==> config.mk <==
export PLATFORM = asap7
export DESIGN_NAME = multicycle_control_unit
export DESIGN_NICKNAME = d
export VERILOG_FILES = /design/src/rtl/mips_ctrl_pkg.sv /design/src/rtl/alu_op_decoder.sv /design/src/rtl/multicycle_control_unit.sv
export SDC_FILE = /design/constraint.sdc
export NUM_CORES = 1
export LEC_CHECK = 0
export ABC_AREA = 1
export BUFFER_PORTS_ARGS = -buffer_cell BUFx3_ASAP7_75t_R
export CAP_MARGIN = 20
export CORE_MARGIN = 2.5
export CORE_UTILIZATION = 45
export CORNER = WC
export DETAILED_ROUTE_END_ITERATION = 8
export GPL_ROUTABILITY_DRIVEN = 1
export PLACE_DENSITY_LB_ADDON = 0.3
export SLEW_MARGIN = 20
export SYNTH_ARGS = -nofsm -noshare
export SYNTH_HDL_FRONTEND = slang
export SYNTH_SLANG_ARGS = --single-unit
==> constraint.sdc <==
# times in ps, capacitances in fF
create_clock -name clk -period 430 [get_ports clk]
set_input_delay 21.5 -clock clk [delete_from_list [all_inputs] [get_ports clk]]
set_output_delay 21.5 -clock clk [all_outputs]
set_load 2 [all_outputs]
==> src/rtl/mips_ctrl_pkg.sv <==
// Shared constants for the multi-cycle MIPS control path: ALU operation codes,
// opcode/funct values, state encoding and a terminal-state helper.
package mips_ctrl_pkg;

   typedef enum logic [3:0] {
      ALU_AND = 4'b0000,
      ALU_OR  = 4'b0001,
      ALU_NOR = 4'b0010,
      ALU_ADD = 4'b0011,
      ALU_SUB = 4'b0100,
      ALU_LUI = 4'b0101,
      ALU_SLL = 4'b0111,
      ALU_SRL = 4'b1000,
      ALU_BNE = 4'b1001,
      ALU_BEQ = 4'b1111
   } alu_op_e;

   typedef enum logic [3:0] {
      S_FETCH    = 4'd0,
      S_DECODE   = 4'd1,
      S_MEMADR   = 4'd2,
      S_MEMRD    = 4'd3,
      S_MEMWB    = 4'd4,
      S_MEMWR    = 4'd5,
      S_RTYPE_EX = 4'd6,
      S_RTYPE_WB = 4'd7,
      S_BRANCH   = 4'd8,
      S_JUMP     = 4'd9,
      S_ITYPE_EX = 4'd10,
      S_ITYPE_WB = 4'd11
   } state_e;

   localparam logic [5:0] OP_RTYPE = 6'h00;
   localparam logic [5:0] OP_J     = 6'h02;
   localparam logic [5:0] OP_BEQ   = 6'h04;
   localparam logic [5:0] OP_BNE   = 6'h05;
   localparam logic [5:0] OP_ADDI  = 6'h08;
   localparam logic [5:0] OP_ANDI  = 6'h0C;
   localparam logic [5:0] OP_ORI   = 6'h0D;
   localparam logic [5:0] OP_LUI   = 6'h0F;
   localparam logic [5:0] OP_LW    = 6'h23;
   localparam logic [5:0] OP_SW    = 6'h2B;

   localparam logic [5:0] FN_SLL = 6'h00;
   localparam logic [5:0] FN_SRL = 6'h02;
   localparam logic [5:0] FN_ADD = 6'h20;
   localparam logic [5:0] FN_SUB = 6'h22;
   localparam logic [5:0] FN_AND = 6'h24;
   localparam logic [5:0] FN_OR  = 6'h25;
   localparam logic [5:0] FN_NOR = 6'h27;

   // States whose exit to FETCH retires an instruction.
   function automatic logic is_terminal(input state_e s);
      return (s == S_RTYPE_WB) || (s == S_MEMWB) || (s == S_MEMWR) ||
             (s == S_BRANCH)   || (s == S_JUMP)  || (s == S_ITYPE_WB);
   endfunction

endpackage

==> src/rtl/alu_op_decoder.sv <==
// Combinational ALU operation select from control state and IR fields.
// Flags an unsupported R-type funct so the FSM can abort the instruction.
module alu_op_decoder
   import mips_ctrl_pkg::*;
(
   input  state_e      state,
   input  logic [5:0]  opcode,
   input  logic [5:0]  funct,
   output logic [3:0]  alu_op,
   output logic        illegal_funct
);

   // ADD is the idle/address op; R-type op stays valid through writeback.
   always_comb begin
      alu_op        = ALU_ADD;
      illegal_funct = 1'b0;
      case (state)
         S_RTYPE_EX, S_RTYPE_WB: begin
            case (funct)
               FN_ADD:  alu_op = ALU_ADD;
               FN_SUB:  alu_op = ALU_SUB;
               FN_AND:  alu_op = ALU_AND;
               FN_OR:   alu_op = ALU_OR;
               FN_NOR:  alu_op = ALU_NOR;
               FN_SLL:  alu_op = ALU_SLL;
               FN_SRL:  alu_op = ALU_SRL;
               default: illegal_funct = 1'b1;
            endcase
         end
         S_ITYPE_EX: begin
            case (opcode)
               OP_ANDI: alu_op = ALU_AND;
               OP_ORI:  alu_op = ALU_OR;
               OP_LUI:  alu_op = ALU_LUI;
               default: alu_op = ALU_ADD;
            endcase
         end
         S_BRANCH: alu_op = (opcode == OP_BNE) ? ALU_BNE : ALU_BEQ;
         default: ;
      endcase
   end

endmodule

==> src/rtl/multicycle_control_unit.sv <==
// Multi-cycle MIPS main control FSM. Moore outputs decoded from the state
// register; PCEn additionally follows Zero for branches. While reset is high
// every enable is forced low so an aborted access never writes.
// Optional retired-instruction counter: define MULTICYCLE_INSTR_COUNT_EN.
module multicycle_control_unit
   import mips_ctrl_pkg::*;
#(
   parameter int WAIT_MEM    = 1,
   parameter int COUNT_WIDTH = 32
)(
   input  logic                   clk,
   input  logic                   reset,
   input  logic [5:0]             Opcode,
   input  logic [5:0]             Funct,
   input  logic                   Zero,
   input  logic                   MemReady,
   output logic [3:0]             ALUOperation,
   output logic                   ALUSrcA,
   output logic [1:0]             ALUSrcB,
   output logic                   IorD,
   output logic                   MemRead,
   output logic                   MemWrite,
   output logic                   IRWrite,
   output logic                   RegWrite,
   output logic                   RegDst,
   output logic                   MemtoReg,
   output logic                   PCEn,
   output logic [1:0]             PCSource,
   output logic                   IllegalOp,
   output logic [COUNT_WIDTH-1:0] InstrCount
);

   state_e     state, state_nxt;
   logic [3:0] dec_op;
   logic       dec_ill;
   logic       pcwrite, branch;
   logic       mem_ok;

   assign mem_ok = (WAIT_MEM == 0) || MemReady;

   alu_op_decoder u_alu_dec (
      .state         (state),
      .opcode        (Opcode),
      .funct         (Funct),
      .alu_op        (dec_op),
      .illegal_funct (dec_ill)
   );

   // State register.
   always_ff @(posedge clk or posedge reset) begin
      if (reset) state <= S_FETCH;
      else       state <= state_nxt;
   end

   // Next-state and Moore output decode; reset masks everything to idle.
   always_comb begin
      state_nxt    = state;
      ALUOperation = dec_op;
      ALUSrcA      = 1'b0;
      ALUSrcB      = 2'b00;
      IorD         = 1'b0;
      MemRead      = 1'b0;
      MemWrite     = 1'b0;
      IRWrite      = 1'b0;
      RegWrite     = 1'b0;
      RegDst       = 1'b0;
      MemtoReg     = 1'b0;
      PCSource     = 2'b00;
      IllegalOp    = 1'b0;
      pcwrite      = 1'b0;
      branch       = 1'b0;
      case (state)
         S_FETCH: begin
            MemRead = 1'b1;
            ALUSrcB = 2'b01;
            if (mem_ok) begin
               IRWrite   = 1'b1;
               pcwrite   = 1'b1;
               state_nxt = S_DECODE;
            end
         end
         S_DECODE: begin
            ALUSrcB = 2'b11;
            case (Opcode)
               OP_RTYPE:                        state_nxt = S_RTYPE_EX;
               OP_LW, OP_SW:                    state_nxt = S_MEMADR;
               OP_BEQ, OP_BNE:                  state_nxt = S_BRANCH;
               OP_J:                            state_nxt = S_JUMP;
               OP_ADDI, OP_ANDI, OP_ORI, OP_LUI: state_nxt = S_ITYPE_EX;
               default: begin
                  IllegalOp = 1'b1;
                  state_nxt = S_FETCH;
               end
            endcase
         end
         S_MEMADR: begin
            ALUSrcA   = 1'b1;
            ALUSrcB   = 2'b10;
            state_nxt = (Opcode == OP_LW) ? S_MEMRD : S_MEMWR;
         end
         S_MEMRD: begin
            MemRead = 1'b1;
            IorD    = 1'b1;
            if (mem_ok) state_nxt = S_MEMWB;
         end
         S_MEMWB: begin
            RegWrite  = 1'b1;
            MemtoReg  = 1'b1;
            state_nxt = S_FETCH;
         end
         S_MEMWR: begin
            MemWrite = 1'b1;
            IorD     = 1'b1;
            if (mem_ok) state_nxt = S_FETCH;
         end
         S_RTYPE_EX: begin
            ALUSrcA = 1'b1;
            if (dec_ill) begin
               IllegalOp = 1'b1;
               state_nxt = S_FETCH;
            end else begin
               state_nxt = S_RTYPE_WB;
            end
         end
         S_RTYPE_WB: begin
            RegWrite  = 1'b1;
            RegDst    = 1'b1;
            state_nxt = S_FETCH;
         end
         S_BRANCH: begin
            ALUSrcA   = 1'b1;
            PCSource  = 2'b01;
            branch    = 1'b1;
            state_nxt = S_FETCH;
         end
         S_JUMP: begin
            pcwrite   = 1'b1;
            PCSource  = 2'b10;
            state_nxt = S_FETCH;
         end
         S_ITYPE_EX: begin
            ALUSrcA   = 1'b1;
            ALUSrcB   = 2'b10;
            state_nxt = S_ITYPE_WB;
         end
         S_ITYPE_WB: begin
            RegWrite  = 1'b1;
            state_nxt = S_FETCH;
         end
         default: state_nxt = S_FETCH;
      endcase
      PCEn = pcwrite | (branch & Zero);
      if (reset) begin
         ALUOperation = ALU_ADD;
         ALUSrcA      = 1'b0;
         ALUSrcB      = 2'b00;
         IorD         = 1'b0;
         MemRead      = 1'b0;
         MemWrite     = 1'b0;
         IRWrite      = 1'b0;
         RegWrite     = 1'b0;
         RegDst       = 1'b0;
         MemtoReg     = 1'b0;
         PCSource     = 2'b00;
         IllegalOp    = 1'b0;
         PCEn         = 1'b0;
      end
   end

`ifdef MULTICYCLE_INSTR_COUNT_EN
   logic                   retire;
   logic [COUNT_WIDTH-1:0] instr_cnt;

   assign retire = is_terminal(state) && (state_nxt == S_FETCH);

   // Retired-instruction counter; wraps naturally at 2^COUNT_WIDTH.
   always_ff @(posedge clk or posedge reset) begin
      if (reset)       instr_cnt <= '0;
      else if (retire) instr_cnt <= instr_cnt + COUNT_WIDTH'(1);
   end

   assign InstrCount = instr_cnt;
`else
   assign InstrCount = '0;
`endif

endmodule

# Word-level counts from Yosys, hierarchy flattened
# Cells that the tools add are included.
[word_totals]
input_bits = 16
word_cells = 89
regBits = 4
out_inout_bits = 50
[op_classes]
muxes = 42
eq_ne = 29
reduce_logical = 15
n_bitwise = 2
[op_table]
columns = ["operator", "n"]
rows = [
  ["equality test 6 bit, second input constant", 7],
  ["one-hot mux 4 bit (7 select lines)", 1],
  ["equality test 6 x 4 -> 1 bit, second input constant", 4],
  ["two-way mux 1 bit", 24],
  ["one-hot mux 4 bit (6 select lines)", 1],
  ["one-hot mux 4 bit (5 select lines)", 1],
  ["equality test 4 x 3 -> 1 bit, second input constant", 4],
  ["equality test 4 bit, second input constant", 4],
  ["two-way mux 4 bit", 4],
  ["equality test 6 x 2 -> 1 bit, second input constant", 2],
  ["equality test 6 x 3 -> 1 bit, second input constant", 2],
  ["zero test 6 bit", 2],
  ["one-hot mux 4 bit (3 select lines)", 1],
  ["OR reduction 2 bit", 6],
  ["OR reduction 10 bit", 1],
  ["two-way mux 3 bit", 3],
  ["one-hot mux 3 bit (3 select lines)", 1],
  ["equality test 4 x 2 -> 1 bit, second input constant", 2],
  ["OR reduction 4 bit", 2],
  ["OR reduction 7 bit", 1],
  ["inequality test 2 bit, second input constant", 3],
  ["one-hot mux 2 bit (3 select lines)", 1],
  ["equality test 4 x 1 -> 1 bit, second input constant", 1],
  ["zero test 4 bit", 1],
  ["7 further kinds", 9],
]

# Logic depth before layout (Yosys ltp)
# Gate-level depths: netlist (run 1).
[logic_depth]
ltp_word = 7
ltp_mapped = 8
ltp_nobuf = 8

# By module
# A second synthesis (run 1) with hierarchy kept.
[unflattened]
cells_unflattened = 196
hier_area_um2 = 20.091
[modules_own_cells]
columns = ["mod", "n_inst", "seq_area_each_um2", "area_per_inst_um2", "cells_per_inst"]
rows = [
  ["multicycle_control_unit", 1, 1.516, 13.559, 133],
  ["alu_op_decoder", 1, 0.000, 6.532, 63],
]

# Least setup slack after synthesis (run 1)
# Ideal clock, no wire load.
[synth_path]
path_type = "register to output"
from = "register state[2]"
to = "output port ALUOperation[0]"
t_arrival_ps = 336.4
path_stages_with_launch = 8
n_path_buf = 0
path_slack_ps = 72.1
required_time_ps = 408.5
path_cell_list = "DFFASRHQNx1 > INVx2 > AND3x1 > INVx2 > AOI21x1 > OA21x2 > AND2x2 > NAND2x2"
[synth_via]
elab_chain_len = 4
word_cells_on_any_way = 7
classes_between = "eq/ne: 4; mux: 2; reduce/logical: 1"
[synth_lines]
columns = ["element", "line_no", "source"]
rows = [
  ["start, declared", "multicycle_control_unit.sv:33", "state_e state, state_nxt;"],
  ["start signal, assigned", "multicycle_control_unit.sv:52", "else state <= state_nxt;"],
  ["equality test 4 x 3 -> 1 bit", "alu_op_decoder.sv:17", "case (state)"],
  ["OR reduction 2 bit", "alu_op_decoder.sv:17", ""],
  ["one-hot mux 4 bit (3 select lines) (*)", "alu_op_decoder.sv:17", ""],
  ["two-way mux 4 bit (*)", "multicycle_control_unit.sv:153", "if (reset) begin"],
  ["end, declared", "multicycle_control_unit.sv:17", "output logic [3:0] ALUOperation,"],
]
# Every way passes the cells marked *; elsewhere a longest branch is shown, timed or not.

# Worst setup path in the final report (run 1)
[layout_path]
from = "register state[1]"
to = "output port ALUOperation[0]"
# Same word-level chain as after synthesis.

==> flow_summary.json, run 1 <==
{
  "die_y_um": 11.1,
  "r2r_slack_ps": 50,
  "syn_area_um2": 16.9,
  "drcViolationCount": 0,
  "routed-wl-m3_um": 182,
  "path_clk_slew_ps": 15,
  "setup-tns-final_ps": 0,
  "cts_root_buf": "BUFx2",
  "ys_ff_latch": 4,
  "worstMarginPinSlew_ps": 73.5,
  "wire_per_inst_um": 1.64,
  "synth_area_leader_cell": "BUFx2",
  "die_area_um2": 124,
  "drive_gt1_share_pct": 33.3,
  "clock_skew_ps": 2.30,
  "synth_top_area_share_pct": 13.8,
  "wl_m4_um": 62,
  "hp-class": "input port to flip-flop",
  "switchingPower_uw": 48.6,
  "min_to": "state[0]",
  "powerDensity_nw_per_um2": 4840,
  "grt_pass1_wl_um": 658,
  "grt_pass1_vias": 1289,
  "gp_congestion": 0.490,
  "via_count": 1369,
  "intPower_uw": 51.1,
  "ant_nets": 0,
  "cp-start-kind": "flip-flop",
  "die_w_um": 11.1,
  "io_buffers": 33,
  "fp.coreArea_um2": 34.3,
  "arrival_ps": 396,
  "min_path_cells": 4,
  "max-vdd-ir-drop_v": 0.00182,
  "status": "complete, no violations",
  "fmax_mhz": 2400,
  "reg.largest.list": "state x4",
  "critPathCaptureType": "primary output",
  "worstPathRequired_ps": 409,
  "layout_commonest_cell": "BUFx3",
  "wl_m2_um": 146,
  "final_cell_mix": "36 x BUFx3, 32 x TIELOx1, 22 x NOR2x1, 22 x NAND2x1, 15 x INVx1",
  "diodes": 0,
  "cts_tree": "done",
  "finalPower_uw": 100,
  "period_share_pct": 97.0,
  "top_register": "state",
  "clock_path_buffers": 2,
  "io-pin-count": 66,
  "drtIter0Drc": 1,
  "fin_util_pct": 60.2,
  "power_frac_clock_pct": 8.9,
  "largest_reg_flops": 4,
  "slew_viol_final": 0,
  "clk_latency_ps": 50,
  "setup_viol": 0,
  "hold_viol": 0,
  "cp_max_fo": 10,
  "combPwrFrac_pct": 78.8,
  "viasPerCell": 5.25,
  "drt_wl_total_um": 427,
  "seq_area_frac_synth_pct": 9.00,
  "relSlewSlack_pct": 77.0,
  "seq_power_share_pct": 12.4,
  "htreeDepth": 1,
  "hold_start": "MemReady",
  "cts_buffers": 3,
  "reg2reg_from": "state[1]",
  "rsz0062_at_grt": "yes",
  "ys_warn_count": 1,
  "hpwl_um": 393,
  "yosys-top-cells-area": "BUFx2 14%, NAND2x1 12%, NOR2x1 11%",
  "cts_sinks": 4,
  "start_util_pct": 49.1,
  "synthCells": 176,
  "grt_max_degree": 12,
  "nFillCells": 245,
  "synth_cell_types": 31,
  "r2r_end": "state[2]",
  "p_leak_nw": 263,
  "r2r_cells": 7,
  "track_usage_pct": 4.07,
  "avgSynthCellArea_um2": 0.0958,
  "overflow": 0,
  "period_needed_ps": 417,
  "num-nets-final": 237,
  "maxCapViolCount": 0,
  "crit_type": "flip-flop to primary output",
  "p_sw_share_pct": 48.6,
  "fp-row-count": 21,
  "flow.area_growth_from_synthesis_pct": 22.6,
  "drt_first_pass_iters": 2
}
## cell type report
cell class	instances	area (µm²)	area share, %
multi-input cells	112	11.4	55.0
repair buffers	42	3.66	17.7
tie cells	36	1.57	7.62
flip-flops and latches	4	1.52	7.34
well taps	42	1.22	5.93
inverters	22	1.09	5.29
clock buffers	3	0.219	1.06
## routing by layer
layer | vias to the layer above | track usage [%] | part of all wire [%]
M1 | 577 | - | -
M4 | 33 | 2.82 | 15
M7 | - | 0 | 0
M3 | 99 | 7.51 | 43
M2 | 660 | 7.55 | 34
M5 | 0 | 2.22 | 8.4
M6 | 0 | 0 | 0
## synth_stat cells
| master | number |
|---|---|
| AND2x2 | 7 |
| AND2x4 | 1 |
| AND2x6 | 1 |
| AND3x1 | 10 |
| AND3x2 | 1 |
| AND3x4 | 1 |
| AND4x1 | 1 |
| AO21x1 | 8 |
| AOI211x1 | 2 |
| AOI21x1 | 11 |
| AOI22x1 | 1 |
| BUFx2 | 32 |
| BUFx3 | 1 |
| BUFx6f | 3 |
| DFFASRHQNx1 | 4 |
| INVx1 | 15 |
| INVx2 | 6 |
| INVx4 | 1 |
| NAND2x1 | 23 |
| NAND2x2 | 1 |
| NAND3x1 | 3 |
| NOR2x1 | 22 |
| NOR2x2 | 2 |
| NOR3x1 | 1 |
| OA21x2 | 4 |
| OAI21x1 | 4 |
| OR2x2 | 1 |
| OR3x1 | 6 |
| OR4x1 | 1 |
| TIEHIx1 | 1 |
| TIELOx1 | 1 |
## worst max path at each step
stage | from | to | slack (ps)
6_report | state[1] | ALUOperation[0] | 13
3_3_place_gp | state[0] | state[1] | 36
2_1_floorplan | state[2] | ALUOperation[0] | 72
4_1_cts | state[2] | ALUOperation[0] | 9
5_1_grt | state[2] | ALUOperation[0] | -3
3_5_place_dp | state[0] | state[1] | 34
## power by group through the flow
stage / clock network [mW] / logic (mW) / registers, mW
5_1_grt: 0.00943 / 0.0829 / 0.0126
3_3_place_gp: 0 / 0.0709 / 0.0157
3_5_place_dp: 0 / 0.0709 / 0.0158
6_report: 0.00885 / 0.0788 / 0.0124
4_1_cts: 0.00881 / 0.0730 / 0.0150
2_1_floorplan: 0 / 0.0610 / 0.0143
## cells by family (layout without fill, tap and decap cells)
kind of cell,Yosys count,in the layout,synth area share (%)
AND/OR/NAND/NOR,82,82,47.1
flip-flops,4,4,9.00
AO/OA/AOI/OAI,30,30,19.9
buffers and inverters,58,67,23.4
other,2,36,0.519
## repair_timing
item                                    4_1_cts  5_1_grt
setup buffers                                 3        2
hold buffers                                  1        0
hold endpoints to repair                      2        0
pin swaps                                     0        0
endpoints found under the setup margin        4        4
resized for setup                             0        2
## critical path, cell delays in order, from the launching register on
cell and delay [ps]:
DFFASRHQNx1 106, INVx4 35, AND3x1 51, BUFx2 38, NAND2x1 21, AO21x1 45, NAND2x2 20, BUFx3 29
## stage by stage
step	area [µm²]	hold slack (ps)	worst slack [ps]	std cells
after floorplan	18.3	35.3	72.1	210
after global placement	19.8	53.4	36.5	252
after detailed placement	19.8	53.2	34.2	252
after CTS	20.4	24.3	9.23	259
after global routing	20.7	25.4	-2.75	261
final	20.7	23.6	12.9	261
(Power assumes the default switching activity.)
==> run 2, diff against run 1 <==
GPL_TIMING_DRIVEN = 0   (was default)
HOLD_SLACK_MARGIN = 12.0   (was default)
==> flow_summary.json, run 2 (synthesis gave the netlist of run 1 again) <==
{
  "status": "complete, no violations",
  "gp_congestion": 0.485,
  "grt_pass1_vias": 1375,
  "fp-row-count": 21,
  "crit_type": "flip-flop to primary output",
  "slew_viol_final": 0,
  "start_util_pct": 49.1,
  "rsz0062_at_grt": "yes",
  "fmax_mhz": 2420,
  "track_usage_pct": 4.23,
  "timing.final.ws_setup_ps": 16.3,
  "clock_skew_ps": 2.00,
  "htreeDepth": 1,
  "hpwl_um": 396,
  "period_needed_ps": 414,
  "num-nets-final": 269,
  "critPathCaptureType": "primary output",
  "overflow": 0,
  "clock_path_buffers": 2,
  "io_buffers": 32,
  "multi_input_area_um2": 11.6,
  "r2r_cells": 7,
  "largest_reg_flops": 4,
  "startpoint": "state[1]",
  "path_delay_family": "flip-flops",
  "reg.largest.list": "state x4",
  "clk_latency_ps": 49,
  "io-pin-count": 66,
  "via_count": 1450,
  "hp-class": "input port to async pin",
  "finalPower_uw": 105,
  "holdWs_ps": 19.6,
  "cpPeakStageDelay_ps": 107,
  "drive_gt1_share_pct": 42.2,
  "r2r_slack_ps": 51,
  "cts_tree": "done",
  "grt_pass1_wl_um": 677,
  "p_leak_nw": 344,
  "crit_chain": "INVx4 > AND3x4 > INVx2 > AOI21x1 > OA21x2 > AND2x2 > NAND2x2 > BUFx6f",
  "cp-start-kind": "flip-flop",
  "drt_wl_total_um": 433,
  "r2r_end": "state[1]",
  "layout_commonest_cell": "BUFx2",
  "wire_per_inst_um": 1.48,
  "diodes": 0,
  "path_clk_slew_ps": 14,
  "viasPerCell": 4.95,
  "cp.depth": 8,
  "flow.area_growth_from_synthesis_pct": 38.8,
  "drtIter0Drc": 13,
  "drcViolationCount": 0,
  "hold_viol": 0,
  "die_y_um": 11.1,
  "fp.coreArea_um2": 34.3,
  "slowest_stage": "DFFASRHQNx1",
  "relSlewSlack_pct": 76.1,
  "max-vdd-ir-drop_v": 0.00164,
  "drt_first_pass_iters": 3,
  "setup_viol": 0,
  "post-place-ws_ps": 27.8,
  "cts_buffers": 3,
  "die_area_um2": 124,
  "ant_nets": 0,
  "nFillCells": 232,
  "arrival_ps": 392,
  "reg2reg_from": "state[1]",
  "final_cell_mix": "41 x BUFx2, 32 x BUFx3, 32 x TIELOx1, 22 x NOR2x1, 22 x NAND2x1",
  "top_register": "state",
  "maxCapViolCount": 0,
  "worstPathRequired_ps": 409,
  "period_share_pct": 96.2,
  "grt_max_degree": 12,
  "die_w_um": 11.1,
  "cts_sinks": 4,
  "powerDensity_nw_per_um2": 4500,
  "crit_buf_inv": 3,
  "register_area_um2": 1.52,
  "worstMarginPinSlew_ps": 76.6,
  "cts_root_buf": "BUFx2",
  "cp_max_fo": 10,
  "fin_util_pct": 68.2
}
## run 2: cell types whose count changed in the layout (fill, tap and decap cells not counted), moves of 2 or more
cell,change
BUFx2,+33
AND3x2,-2
BUFx6f,+3
BUFx3,-4
AND3x4,+2
## run 2: through the flow
step           TNS (ps)  area (µm²)  instances
2_1_floorplan         0        18.3        210
3_3_place_gp          0        22.4        284
3_5_place_dp          0        22.4        284
4_1_cts               0        23.0        292
5_1_grt           -1.84        23.4        293
6_report              0        23.4        293
## run 2: area by class of cell
cell class	instances	area share, %
multi-input combinational	112	49.5
clock buffer	3	0.935
tie	36	6.73
buffer	36	12.2
timing repair buffer	38	14.1
tap	42	5.23
inverter	22	4.86
sequential	4	6.48
## run 2: how the worst max path moves through the flow
stage | end | slack [ps]
5_1_grt | ALUOperation[0] | -2
3_5_place_dp | ALUOperation[0] | 28
3_3_place_gp | ALUOperation[0] | 28
2_1_floorplan | ALUOperation[0] | 72
4_1_cts | ALUOperation[0] | 3
6_report | ALUOperation[0] | 16
## run 2: what timing repair did
| action | 4_1_cts | 5_1_grt |
|---|---|---|
| resized for setup | 1 | 7 |
| setup endpoints to repair | 5 | 2 |
| pin swaps | 0 | 3 |
| hold buffers | 1 | 0 |
| endpoints found under the hold margin | 4 | 0 |
| setup buffers | 4 | 1 |
## run 2: worst register-to-register path: cells and delay by family, from the launching register on
kind | cells | stage delay (ps)
AND/OR/NAND/NOR | 5 | 150
flip-flops | 1 | 107
buffers and inverters | 1 | 48
AO/OA/AOI/OAI | 1 | 41
## run 2: where the power goes
group | switching (mW) | total, mW | internal [mW]
registers | 0.00256 | 0.0131 | 0.0105
clock network | 0.00301 | 0.00846 | 0.00545
logic | 0.0445 | 0.0838 | 0.0390
total | 0.0501 | 0.105 | 0.0549
## run 2: routing by layer
layer / part of all wire [%] / GRT usage (%) / routed length, µm
M3: 46 / 8.20 / 198
M4: 15 / 3.15 / 64
M7: 0 / 0 / 0
M5: 7.6 / 1.99 / 33
M2: 32 / 7.44 / 137
M6: 0 / 0 / 0
==> run 3, diff against run 2 <==
ABC_AREA = 0   (was 1)
==> flow_summary.json, run 3 <==
{
  "cp_max_fo": 6,
  "p_sw_share_pct": 45.5,
  "routed-wl-m3_um": 216,
  "ant_nets": 0,
  "clk_latency_ps": 49,
  "clock_skew_ps": 1.72,
  "r2r_end": "state[0]",
  "yosys-top-cells-area": "BUFx2 19%, DFFASRHQNx1 9.7%, AND3x1 7.3%",
  "fmax_mhz": 2390,
  "powerDensity_nw_per_um2": 6150,
  "drt_wl_total_um": 475,
  "rsz0062_at_grt": "yes",
  "drcViolationCount": 0,
  "synth_ff_type": "DFFASRHQNx1",
  "gp_congestion": 0.480,
  "drtIter0Drc": 65,
  "start_util_pct": 47.3,
  "wl_m4_um": 57,
  "max-vdd-ir-drop_v": 0.00403,
  "dpl-instance-area_um2": 21.0,
  "wire_per_inst_um": 1.70,
  "worstPathRequired_ps": 409,
  "io_buffers": 30,
  "combPwrFrac_pct": 82.9,
  "final_cell_mix": "46 x BUFx2, 33 x BUFx3, 32 x TIELOx1, 14 x INVx1, 11 x NOR2x1",
  "flow.area_growth_from_synthesis_pct": 39.9,
  "hpwl_um": 412,
  "crit_type": "flip-flop to primary output",
  "relSlewSlack_pct": 71.7,
  "htreeDepth": 1,
  "reg2reg_from": "state[1]",
  "num-nets-final": 256,
  "drive_gt1_share_pct": 47.5,
  "synthCells": 165,
  "wl_m2_um": 158,
  "via_count": 1584,
  "reg.largest.list": "state x4",
  "seq_area_frac_synth_pct": 9.70,
  "maxCapViolCount": 0,
  "grt_pass1_vias": 1431,
  "period_needed_ps": 419,
  "arrival_ps": 398,
  "worstMarginPinSlew_ps": 90.7,
  "setup_viol": 0,
  "synth_commonest_cells": "40 x BUFx2, 16 x INVx1, 13 x AND3x1",
  "clock_path_buffers": 2,
  "intPower_uw": 73.0,
  "hold_viol": 0,
  "seq_power_share_pct": 10.7,
  "startpoint": "state[1]",
  "path_clk_slew_ps": 14,
  "yosysMostFrequentCell": "BUFx2",
  "fp.coreArea_um2": 33.1,
  "holdWs_ps": 23.5,
  "die_area_um2": 119,
  "cts_root_buf": "BUFx2",
  "track_usage_pct": 4.73,
  "hp-class": "input port to async pin",
  "largest_reg_flops": 4,
  "syn_area_um2": 15.6,
  "die_y_um": 10.9,
  "cts_buffers": 3,
  "ys_ff_latch": 4,
  "avgSynthCellArea_um2": 0.0947,
  "r2r_cells": 6,
  "viasPerCell": 5.66,
  "diodes": 0,
  "fp-row-count": 21,
  "placed_cells": 271,
  "switchingPower_uw": 61.2,
  "synth_area_leader_cell": "BUFx2",
  "slew_viol_final": 0,
  "r2r_slack_ps": 33,
  "critPathCaptureType": "primary output",
  "grt_pass1_wl_um": 750,
  "overflow": 0,
  "layout.cells.non_filler": 280,
  "io-pin-count": 66,
  "cts_sinks": 4,
  "design_area_um2": 21.9,
  "p_leak_nw": 312,
  "top_register": "state",
  "synth_top_area_share_pct": 18.7,
  "fin_util_pct": 66.1,
  "ys_async_sr_fraction_pct": 100,
  "grt_max_degree": 14,
  "synth_cell_types": 30,
  "power_frac_clock_pct": 6.4,
  "layout_commonest_cell": "BUFx2",
  "cp-start-kind": "flip-flop",
  "period_share_pct": 97.4,
  "cts_tree": "done",
  "status": "complete, no violations",
  "drt_first_pass_iters": 3,
  "die_w_um": 10.9,
  "top_layer": "M5",
  "ys_warn_count": 1
}
-- run 3: changes by cell type after synthesis, sizes merged, moves of 5 or more --
| cell | change |
|---|---|
| BUF | +5 |
| NOR2 | -13 |
| NAND2 | -15 |
| OR4 | +8 |
| INV | -5 |
| OA211 | +6 |
| AOI21 | -9 |
-- run 3: what timing repair did --
action                                  4_1_cts  5_1_grt
endpoints found under the hold margin         4        0
resized for setup                             2        7
endpoints found under the setup margin        4        4
pin swaps                                     0        1
hold buffers                                  1        0
setup buffers                                 5        0
-- run 3: cell families after synthesis --
kind of cell,count (synthesis),share of synthesized area [%]
AOI/OAI and AO/OA,31,21.8
xor gates and xnor gates,4,4.20
buffers and inverters,58,24.4
DFF,4,9.70
other,2,0.560
and+or+nand+nor,66,39.3
-- run 3: stage by stage --
| step | setup TNS (ps) | power, mW | setup slack, ps |
|---|---|---|---|
| detailed placement | 0 | 0.119 | 29.8 |
| floorplan | 0 | 0.0971 | 45.3 |
| global route | -0.0981 | 0.141 | -0.0981 |
| CTS | 0 | 0.133 | 2.34 |
| finish | 0 | 0.134 | 11.0 |
| global placement | 0 | 0.119 | 31.2 |
-- run 3: worst max-delay path by stage --
stage	endpoint	cells past startpoint
floorplan	state[1]	5
global placement	state[0]	5
detailed placement	state[0]	5
CTS	ALUOperation[0]	5
global route	ALUOperation[1]	7
finish	ALUOperation[2]	7
-- run 3: worst max-delay path, stage by stage (launching register included) --
cell and delay (ps):
DFFASRHQNx1 98, BUFx3 45, INVx4 17, AND3x2 48, AND3x1 42, AO32x1 37
OA21x2 33, BUFx3 28
-- run 3: layout make-up --
class	count	area (µm²)
Sequential cell	4	1.52
Inverter	17	0.816
Clock buffer	3	0.219
Fill cell	218	11.2
Timing Repair Buffer	36	3.09
Tie cell	36	1.57
Tap cell	42	1.22
Buffer	41	3.08
Multi-Input combinational cell	101	10.4
-- run 3: power groups by stage --
stage	combinational [mW]	clock (mW)	sequential (mW)
after CTS	0.110	0.00864	0.0144
after detailed placement	0.103	0	0.0162
after global routing	0.117	0.00915	0.0146
after floorplan	0.0814	0	0.0157
after global placement	0.102	0	0.0161
final	0.112	0.00855	0.0144
-- run 3: routing by layer --
metal	global-route usage, %	vias up
M1	-	653
M2	8.93	764
M3	9.07	130
M4	2.72	37
M5	2.44	0
M6	0	0
M7	0	-
